<file path="src/rtl/uart_bridge_pkg.sv">
// Shared constants and state types for the UART-to-bus bridge.
package uart_bridge_pkg;

   localparam logic [7:0] OP_WRITE = 8'h00;
   localparam logic [7:0] OP_READ  = 8'h01;
   localparam logic [7:0] ACK_BYTE = 8'h06;
   localparam logic [7:0] NAK_BYTE = 8'h15;

   typedef enum logic [2:0] {
      CMD_IDLE,
      CMD_ADDR,
      CMD_DATA,
      CMD_BUS,
      CMD_RESP
   } cmd_state_e;

   typedef enum logic [1:0] {
      RX_IDLE,
      RX_START,
      RX_DATA,
      RX_STOP
   } rx_state_e;

endpackage

</file>
<file path="src/rtl/bus_protocol_if.sv">
// Simple 32-bit bus: bridge drives address/data/strobes, peripheral returns data and stall.
interface bus_protocol_if;
   logic [31:0] addr;
   logic [31:0] wdata;
   logic [31:0] rdata;
   logic [3:0]  strobe;
   logic        wen;
   logic        ren;
   logic        request_stall;

   modport protocol (output addr, wdata, strobe, wen, ren, input rdata, request_stall);
   modport peripheral (input addr, wdata, strobe, wen, ren, output rdata, request_stall);
endinterface

</file>
<file path="src/rtl/uart_tx_byte.sv">
// UART byte transmitter, 8N1; tx_done marks the last stop-bit cycle so a new byte can follow gaplessly.
module uart_tx_byte #(
   parameter int unsigned CLKDIV = 5208
) (
   input  logic       clk,
   input  logic       n_rst,
   input  logic [7:0] tx_byte,
   input  logic       tx_start,
   output logic       serial_out,
   output logic       tx_done
);
   localparam int unsigned CW = $clog2(CLKDIV + 1);

   logic          active_q, active_d;
   logic [9:0]    sh_q, sh_d;
   logic [CW-1:0] cnt_q, cnt_d;
   logic [3:0]    bit_q, bit_d;
   logic          load;

   always_ff @(posedge clk or negedge n_rst) begin
      if (!n_rst) begin
         active_q <= 1'b0;
         sh_q     <= '1;
         cnt_q    <= '0;
         bit_q    <= '0;
      end else begin
         active_q <= active_d;
         sh_q     <= sh_d;
         cnt_q    <= cnt_d;
         bit_q    <= bit_d;
      end
   end

   always_comb begin
      active_d = active_q;
      sh_d     = sh_q;
      cnt_d    = cnt_q;
      bit_d    = bit_q;
      tx_done  = 1'b0;
      load     = 1'b0;
      if (!active_q) begin
         load = tx_start;
      end else if (cnt_q == CW'(CLKDIV - 1)) begin
         cnt_d = '0;
         if (bit_q == 4'd9) begin
            tx_done = 1'b1;
            if (tx_start) load = 1'b1;
            else active_d = 1'b0;
         end else begin
            bit_d = bit_q + 4'd1;
            sh_d  = {1'b1, sh_q[9:1]};
         end
      end else begin
         cnt_d = cnt_q + 1'b1;
      end
      if (load) begin
         active_d = 1'b1;
         sh_d     = {1'b1, tx_byte, 1'b0};
         cnt_d    = '0;
         bit_d    = '0;
      end
   end

   assign serial_out = active_q ? sh_q[0] : 1'b1;

endmodule

</file>
<file path="src/rtl/fpga_uart_bus_bridge.sv">
// UART command packets -> one bus read/write -> ACK/NAK or read data back over UART.
// Define UART_BRIDGE_TIMEOUT_EN to abort partial packets after TIMEOUT_BITS idle bit times.
module fpga_uart_bus_bridge
   import uart_bridge_pkg::*;
#(
   parameter int unsigned FREQUENCY    = 50_000_000,
   parameter int unsigned BAUD_RATE    = 9600,
   parameter int unsigned ADDR_BYTES   = 4,
   parameter int unsigned DATA_BYTES   = 4,
   parameter int unsigned TIMEOUT_BITS = 32
) (
   input  logic                    clk,
   input  logic                    n_rst,
   input  logic                    serial_in,
   output logic                    serial_out,
   bus_protocol_if.protocol        bus_if,
   output logic                    frame_err,
   output logic                    busy
);
   localparam int unsigned CLKDIV = FREQUENCY / BAUD_RATE;
   localparam int unsigned HALF   = CLKDIV / 2;
   localparam int unsigned CW     = $clog2(CLKDIV + 1);

   logic [1:0]    sync_q;
   logic          rx_s, rx_prev_q;
   rx_state_e     rx_state_q, rx_state_d;
   logic [CW-1:0] rx_cnt_q, rx_cnt_d;
   logic [2:0]    rx_bit_q, rx_bit_d;
   logic [7:0]    rx_sh_q, rx_sh_d;
   logic          rx_valid, rx_ferr;

   assign rx_s = sync_q[1];

   always_ff @(posedge clk or negedge n_rst) begin
      if (!n_rst) begin
         sync_q     <= 2'b11;
         rx_prev_q  <= 1'b1;
         rx_state_q <= RX_IDLE;
         rx_cnt_q   <= '0;
         rx_bit_q   <= '0;
         rx_sh_q    <= '0;
      end else begin
         sync_q     <= {sync_q[0], serial_in};
         rx_prev_q  <= rx_s;
         rx_state_q <= rx_state_d;
         rx_cnt_q   <= rx_cnt_d;
         rx_bit_q   <= rx_bit_d;
         rx_sh_q    <= rx_sh_d;
      end
   end

   always_comb begin
      rx_state_d = rx_state_q;
      rx_cnt_d   = rx_cnt_q + 1'b1;
      rx_bit_d   = rx_bit_q;
      rx_sh_d    = rx_sh_q;
      rx_valid   = 1'b0;
      rx_ferr    = 1'b0;
      unique case (rx_state_q)
         RX_IDLE: begin
            rx_cnt_d = '0;
            if (rx_prev_q && !rx_s) rx_state_d = RX_START;
         end
         RX_START: if (rx_cnt_q == CW'(HALF - 1)) begin
            // A start bit that is high again at mid-bit was only a glitch
            rx_state_d = rx_s ? RX_IDLE : RX_DATA;
            rx_cnt_d   = '0;
            rx_bit_d   = '0;
         end
         RX_DATA: if (rx_cnt_q == CW'(CLKDIV - 1)) begin
            rx_cnt_d = '0;
            rx_sh_d  = {rx_s, rx_sh_q[7:1]};
            rx_bit_d = rx_bit_q + 3'd1;
            if (rx_bit_q == 3'd7) rx_state_d = RX_STOP;
         end
         RX_STOP: if (rx_cnt_q == CW'(CLKDIV - 1)) begin
            rx_valid   = rx_s;
            rx_ferr    = !rx_s;
            rx_state_d = RX_IDLE;
         end
         default: rx_state_d = RX_IDLE;
      endcase
   end

   cmd_state_e  state_q, state_d;
   logic        op_q, op_d;
   logic [1:0]  cnt_q, cnt_d;
   logic [31:0] addr_q, addr_d, wdata_q, wdata_d, rdata_q, rdata_d;
   logic        tx_start, tx_done, bad_op, timeout;
   logic [7:0]  tx_byte;

`ifdef UART_BRIDGE_TIMEOUT_EN
   localparam int unsigned TO_CYCLES = TIMEOUT_BITS * CLKDIV;
   logic [31:0] to_cnt_q;
   logic        in_window;
   assign in_window = (state_q == CMD_ADDR) || (state_q == CMD_DATA);
   assign timeout   = in_window && !rx_valid && (to_cnt_q == 32'(TO_CYCLES - 1));
   always_ff @(posedge clk or negedge n_rst) begin
      if (!n_rst) to_cnt_q <= '0;
      else if (!in_window || rx_valid || timeout) to_cnt_q <= '0;
      else to_cnt_q <= to_cnt_q + 32'd1;
   end
`else
   assign timeout = 1'b0;
`endif

   always_ff @(posedge clk or negedge n_rst) begin
      if (!n_rst) begin
         state_q <= CMD_IDLE;
         op_q    <= 1'b0;
         cnt_q   <= '0;
         addr_q  <= '0;
         wdata_q <= '0;
         rdata_q <= '0;
      end else begin
         state_q <= state_d;
         op_q    <= op_d;
         cnt_q   <= cnt_d;
         addr_q  <= addr_d;
         wdata_q <= wdata_d;
         rdata_q <= rdata_d;
      end
   end

   always_comb begin
      state_d  = state_q;
      op_d     = op_q;
      cnt_d    = cnt_q;
      addr_d   = addr_q;
      wdata_d  = wdata_q;
      rdata_d  = rdata_q;
      tx_start = 1'b0;
      tx_byte  = NAK_BYTE;
      bad_op   = 1'b0;
      unique case (state_q)
         CMD_IDLE: if (rx_valid) begin
            if (rx_sh_q == OP_WRITE || rx_sh_q == OP_READ) begin
               op_d    = rx_sh_q[0];
               cnt_d   = '0;
               addr_d  = '0;
               wdata_d = '0;
               state_d = CMD_ADDR;
            end else begin
               bad_op   = 1'b1;
               tx_start = 1'b1;
            end
         end
         CMD_ADDR, CMD_DATA: begin
            if (rx_ferr || timeout) begin
               tx_start = 1'b1;
               state_d  = CMD_IDLE;
            end else if (rx_valid) begin
               cnt_d = cnt_q + 2'd1;
               if (state_q == CMD_ADDR) begin
                  addr_d[{cnt_q, 3'b000} +: 8] = rx_sh_q;
                  if (cnt_q == 2'(ADDR_BYTES - 1)) begin
                     cnt_d   = '0;
                     state_d = op_q ? CMD_BUS : CMD_DATA;
                  end
               end else begin
                  wdata_d[{cnt_q, 3'b000} +: 8] = rx_sh_q;
                  if (cnt_q == 2'(DATA_BYTES - 1)) state_d = CMD_BUS;
               end
            end
         end
         CMD_BUS: if (!bus_if.request_stall) begin
            if (op_q) rdata_d = bus_if.rdata;
            // First response byte starts straight from the bus inputs
            tx_start = 1'b1;
            tx_byte  = op_q ? bus_if.rdata[7:0] : ACK_BYTE;
            cnt_d    = '0;
            state_d  = CMD_RESP;
         end
         CMD_RESP: begin
            tx_byte = rdata_q[{cnt_q + 2'd1, 3'b000} +: 8];
            if (tx_done) begin
               if (!op_q || cnt_q == 2'(DATA_BYTES - 1)) begin
                  state_d = CMD_IDLE;
               end else begin
                  cnt_d    = cnt_q + 2'd1;
                  tx_start = 1'b1;
               end
            end
         end
         default: state_d = CMD_IDLE;
      endcase
   end

   uart_tx_byte #(
      .CLKDIV (CLKDIV)
   ) u_tx (
      .clk        (clk),
      .n_rst      (n_rst),
      .tx_byte    (tx_byte),
      .tx_start   (tx_start),
      .serial_out (serial_out),
      .tx_done    (tx_done)
   );

   assign bus_if.addr   = addr_q;
   assign bus_if.wdata  = wdata_q;
   assign bus_if.strobe = 4'hF;
   assign bus_if.ren    = (state_q == CMD_BUS) && op_q;
   assign bus_if.wen    = (state_q == CMD_BUS) && !op_q;
   assign frame_err     = rx_ferr || bad_op || timeout;
   assign busy          = (state_q != CMD_IDLE);

endmodule
</file>
<file path="src/flat_wrapper.sv">
// flat-port wrapper written by rule: the top's interface ports become plain ports
module fpga_uart_bus_bridge_flat import uart_bridge_pkg::*;
#(
   parameter int unsigned FREQUENCY    = 50_000_000,
   parameter int unsigned BAUD_RATE    = 9600,
   parameter int unsigned ADDR_BYTES   = 4,
   parameter int unsigned DATA_BYTES   = 4,
   parameter int unsigned TIMEOUT_BITS = 32
)
  (clk, n_rst, serial_in, serial_out, frame_err, busy, bus_if_addr, bus_if_wdata, bus_if_strobe, bus_if_wen, bus_if_ren, bus_if_rdata, bus_if_request_stall);
  bus_protocol_if bus_if_i ();
  input  logic clk;
  input  logic n_rst;
  input  logic serial_in;
  output logic serial_out;
  output logic frame_err;
  output logic busy;
  output wire logic [$bits(bus_if_i.addr)-1:0] bus_if_addr;
  output wire logic [$bits(bus_if_i.wdata)-1:0] bus_if_wdata;
  output wire logic [$bits(bus_if_i.strobe)-1:0] bus_if_strobe;
  output wire logic [$bits(bus_if_i.wen)-1:0] bus_if_wen;
  output wire logic [$bits(bus_if_i.ren)-1:0] bus_if_ren;
  input wire logic [$bits(bus_if_i.rdata)-1:0] bus_if_rdata;
  input wire logic [$bits(bus_if_i.request_stall)-1:0] bus_if_request_stall;
  assign bus_if_addr = bus_if_i.addr;
  assign bus_if_wdata = bus_if_i.wdata;
  assign bus_if_strobe = bus_if_i.strobe;
  assign bus_if_wen = bus_if_i.wen;
  assign bus_if_ren = bus_if_i.ren;
  assign bus_if_i.rdata = bus_if_rdata;
  assign bus_if_i.request_stall = bus_if_request_stall;
  fpga_uart_bus_bridge #(.FREQUENCY(FREQUENCY), .BAUD_RATE(BAUD_RATE), .ADDR_BYTES(ADDR_BYTES), .DATA_BYTES(DATA_BYTES), .TIMEOUT_BITS(TIMEOUT_BITS)) u_core (.clk(clk), .n_rst(n_rst), .serial_in(serial_in), .serial_out(serial_out), .bus_if(bus_if_i), .frame_err(frame_err), .busy(busy));
endmodule
</file>
<file path="config.mk">
export PLATFORM = ihp-sg13g2
export DESIGN_NAME = fpga_uart_bus_bridge_flat
export DESIGN_NICKNAME = d
export VERILOG_FILES = /design/src/rtl/uart_bridge_pkg.sv /design/src/rtl/bus_protocol_if.sv /design/src/rtl/uart_tx_byte.sv /design/src/rtl/fpga_uart_bus_bridge.sv /design/src/flat_wrapper.sv
export SDC_FILE = /design/constraint.sdc
export NUM_CORES = 1
export LEC_CHECK = 0
export BUFFER_PORTS_ARGS = -buffer_cell sg13g2_buf_2
export CAP_MARGIN = 30
export CORE_AREA = 18 18 232 235
export CTS_CLUSTER_SIZE = 5
export DETAILED_ROUTE_END_ITERATION = 10
export DIE_AREA = 0 0 250 253
export HOLD_SLACK_MARGIN = 0.12
export MAX_ROUTING_LAYER = Metal4
export PLACE_DENSITY = 0.52
export SLEW_MARGIN = 30
export SYNTH_ARGS = -nofsm -noshare
export SYNTH_HDL_FRONTEND = slang
export SYNTH_SLANG_ARGS = --single-unit
</file>
<file path="constraint.sdc">
create_clock -name clk -period 1.5 [get_ports clk]
set_input_delay 0.3 -clock clk [delete_from_list [all_inputs] [get_ports clk]]
set_output_delay 0.3 -clock clk [all_outputs]
set_load 0.01 [all_outputs]
</file>
==> results.json <==
{
  "outcome": "finished with violations",
  "violations": "fanout limit",
  "cts_sinks": 158,
  "vias": 5984,
  "tapCellCount": 0,
  "synth_warnings": 1,
  "startpoint_type": "register",
  "chipWidth_um": 250,
  "hold_violations": 0,
  "rr_worst_depth": 7,
  "core_region_area_um2": 46000,
  "cts-root-buf": "buf_8",
  "yosys.area_share.simple_pct": 18.0,
  "drive_above_1_share_pct": 24.6,
  "arrival_ns": 1.20,
  "die_area_um2": 63300,
  "clkLatencyLatePin_ns": 0.37,
  "pin_count": 109,
  "firstDrtPassIters": 4,
  "synthMuxAreaShare_pct": 8.69,
  "fin_nets": 1042,
  "slew_viol_final": 0,
  "hold_slack_ns": 0.139,
  "yosysSeqAreaShare_pct": 57.2,
  "setup_viol": 0,
  "max_cap_violations": 0,
  "synth_comb_area_leader": "simple AND/OR/NAND/NOR gates",
  "cts_tree": "done",
  "grt_usage_pct": 8.15,
  "grt_pass1_wl_mm": 43.9,
  "clock_path_buffers": 3,
  "critPathKind": "register to primary output",
  "grt_max_degree": 17,
  "grt_overflow_total": 0,
  "die_y_um": 253,
  "drv_fanout": 1,
  "rsz0062_at_grt": "yes",
  "hold_depth": 2,
  "final.setup.worst_slack_ns": 0.00229,
  "crit_fanout": 2,
  "grt_pass1_vias": 6525,
  "cp-end-kind": "primary output",
  "ant_nets": 0,
  "avgSynthCellArea_um2": 18.6,
  "maxSlewHeadroom_pct": 89.5,
  "start_util_pct": 29.4,
  "worst_pin_slew_ns": 0.262,
  "leakage_nw": 1900,
  "hold_path.class": "primary input to register",
  "busiest_layer": "Metal2",
  "synth-xor-area-share_pct": 2.15,
  "final.min_clock_period_ns": 1.50,
  "wl_mm": 28.1,
  "vias_per_cell": 5.95,
  "grt_use_metal4_pct": 0,
  "layout_common_cells": "dfrbpq_1, buf_2, o21ai_1",
  "dp_slack_ns": -0.0454,
  "synth_compound_area_share_pct": 9.86,
  "use_metal2_pct": 13.3,
  "globalplace.congestion": 0.647,
  "ir_worst_vdd_uv": 14200,
  "dp_hpwl_mm": 21.2,
  "clkTransAtPathRegs_ns": 0.03,
  "nFillCells": 2857,
  "rows": 57,
  "total_power_w": 0.0108,
  "htree_levels": 5,
  "postSynthCellCount": 729,
  "grtUsagemetal3_pct": 10.6,
  "portBuffers": 104,
  "area_growth_pct": 29.8,
  "antennaDiodeCount": 0,
  "final_common_cell": "dfrbpq_1",
  "synth_top_flop_cell": "dfrbpq_1",
  "drc_errors": 0,
  "antenna_found_initial": 0,
  "netlist_area_um2": 13500,
  "final.period_utilization_pct": 99.8,
  "wl_per_cell_um": 28.0,
  "ys_ff_latch": 158,
  "numCtsBuffers": 49,
  "p_per_area_nw_per_um2": 614,
  "clock.fmax_mhz": 668,
  "synth_cell_types": 32,
  "drtIter0Drc": 200,
  "fin_skew_ns": 0.0137,
  "required_ns": 1.20
}
-- area by class of cell --
type / instances / area (µm²) / share of cell area [%]
multi-input combinational: 490 / 5290 / 30.1
timing repair buffer: 277 / 2840 / 16.2
clock buffer: 49 / 1500 / 8.56
clock inverter: 2 / 10.9 / 0.0620
inverter: 26 / 142 / 0.806
sequential: 158 / 7750 / 44.1
tie: 4 / 29.0 / 0.165
-- power by group --
part           internal [W]  switching, W
Clock               0.00316       0.00141
Sequential          0.00580     0.0000375
Combinational      0.000191      0.000183
-- worst paths after layout --
check | startpoint | end | slack [ns]
max in group asynchronous | n_rst | u_core.rx_cnt_q[11]$_DFF_PN0_ | 0.87
max | u_core.rx_cnt_q[0]$_DFF_PN0_ | frame_err | 0.002
min in group asynchronous | n_rst | u_core.bus_if.addr[14]$_DFFE_PN0P_ | 0.22
min | bus_if_rdata[0] | u_core.rdata_q[0]$_DFFE_PN0P_ | 0.14
min reg2reg | u_core.sync_q[0]$_DFF_PN1_ | u_core.sync_q[1]$_DFF_PN1_ | 0.19
max reg2reg | u_core.rx_cnt_q[0]$_DFF_PN0_ | u_core.u_tx.sh_q[7]$_DFFE_PN1P_ | 0.02
-- metal layers --
layer | up-vias | share of wire [%] | routed length, µm
Metal1 | 3206 | - | -
Metal4 | 0 | 0.57 | 161
Metal5 | - | 0 | 0
Metal3 | 34 | 49 | 13800
Metal2 | 2744 | 50 | 14200
-- cells by family after synthesis --
logic type / Yosys count
AND/OR/NAND/NOR: 272
buffers and inverters: 80
AO/OA/AOI/OAI: 142
flip-flops: 158
other: 1
multiplexers: 56
XOR/XNOR: 20
-- stage by stage --
stage	cells	instance area, µm²	TNS, ns	util [%]
final	1006	17600	0	38.2
after floorplan	732	13500	0	-
after global placement	901	15200	-0.0843	33.0
after CTS	997	17300	-0.160	37.7
after detailed placement	901	15200	-0.967	33.0
after global routing	1006	17600	-2.51	38.2
-- state kept, by name, summed over array words and instances, names as in the netlist --
name                  flops
u_core.rdata_q           32
u_core.bus_if.addr       32
u_core.rx_bit_q           3
u_core.cnt_q              2
u_core.u_tx.active_q      1
u_core.rx_prev_q          1
u_core.u_tx.cnt_q        13
u_core.u_tx.sh_q          9
u_core.rx_cnt_q          13
u_core.u_tx.bit_q         4
u_core.sync_q             2
u_core.bus_if.wdata      32
u_core.rx_state_q         2
u_core.state_q            3
u_core.rx_sh_q            8
u_core.op_q               1
-- critical path: stages (launching register included) --
cell and delay (ns):
dfrbpq_1 0.18, nand3_1 0.10, or4_1 0.27, nor2_2 0.08, o21ai_1 0.06, inv_1 0.06
buf_2 0.09
-- synth_stat cells (6+ instances only) --
cell type / count / share of area [%]
xor2_1: 8 / 0.86
nand4_1: 13 / 1.0
and2_1: 13 / 0.87
o21ai_1: 107 / 7.2
xnor2_1: 12 / 1.3
a21oi_1: 19 / 1.3
or3_1: 8 / 0.75
a22oi_1: 10 / 0.80
buf_1: 50 / 2.7
nor3_1: 10 / 0.67
nor2b_1: 10 / 0.67
nand2b_1: 16 / 1.1
inv_1: 26 / 1.0
nand3_1: 23 / 1.5
dfrbpq_1: 158 / 57
nor2_1: 42 / 2.3
nor4_1: 6 / 0.48
mux2_1: 48 / 6.4
or4_1: 6 / 0.64
nand2_1: 97 / 5.2
nand2_2: 6 / 0.48
mux4_1: 8 / 2.3
-- what timing repair did --
action                     CTS  global route
gates resized for setup     14            28
pin swaps                   10            17
hold endpoints to repair    28             1
setup endpoints to repair   48            96
setup buffers               17            11
hold buffers                28             1
No activity file was read; power rests on OpenSTA's default activity.
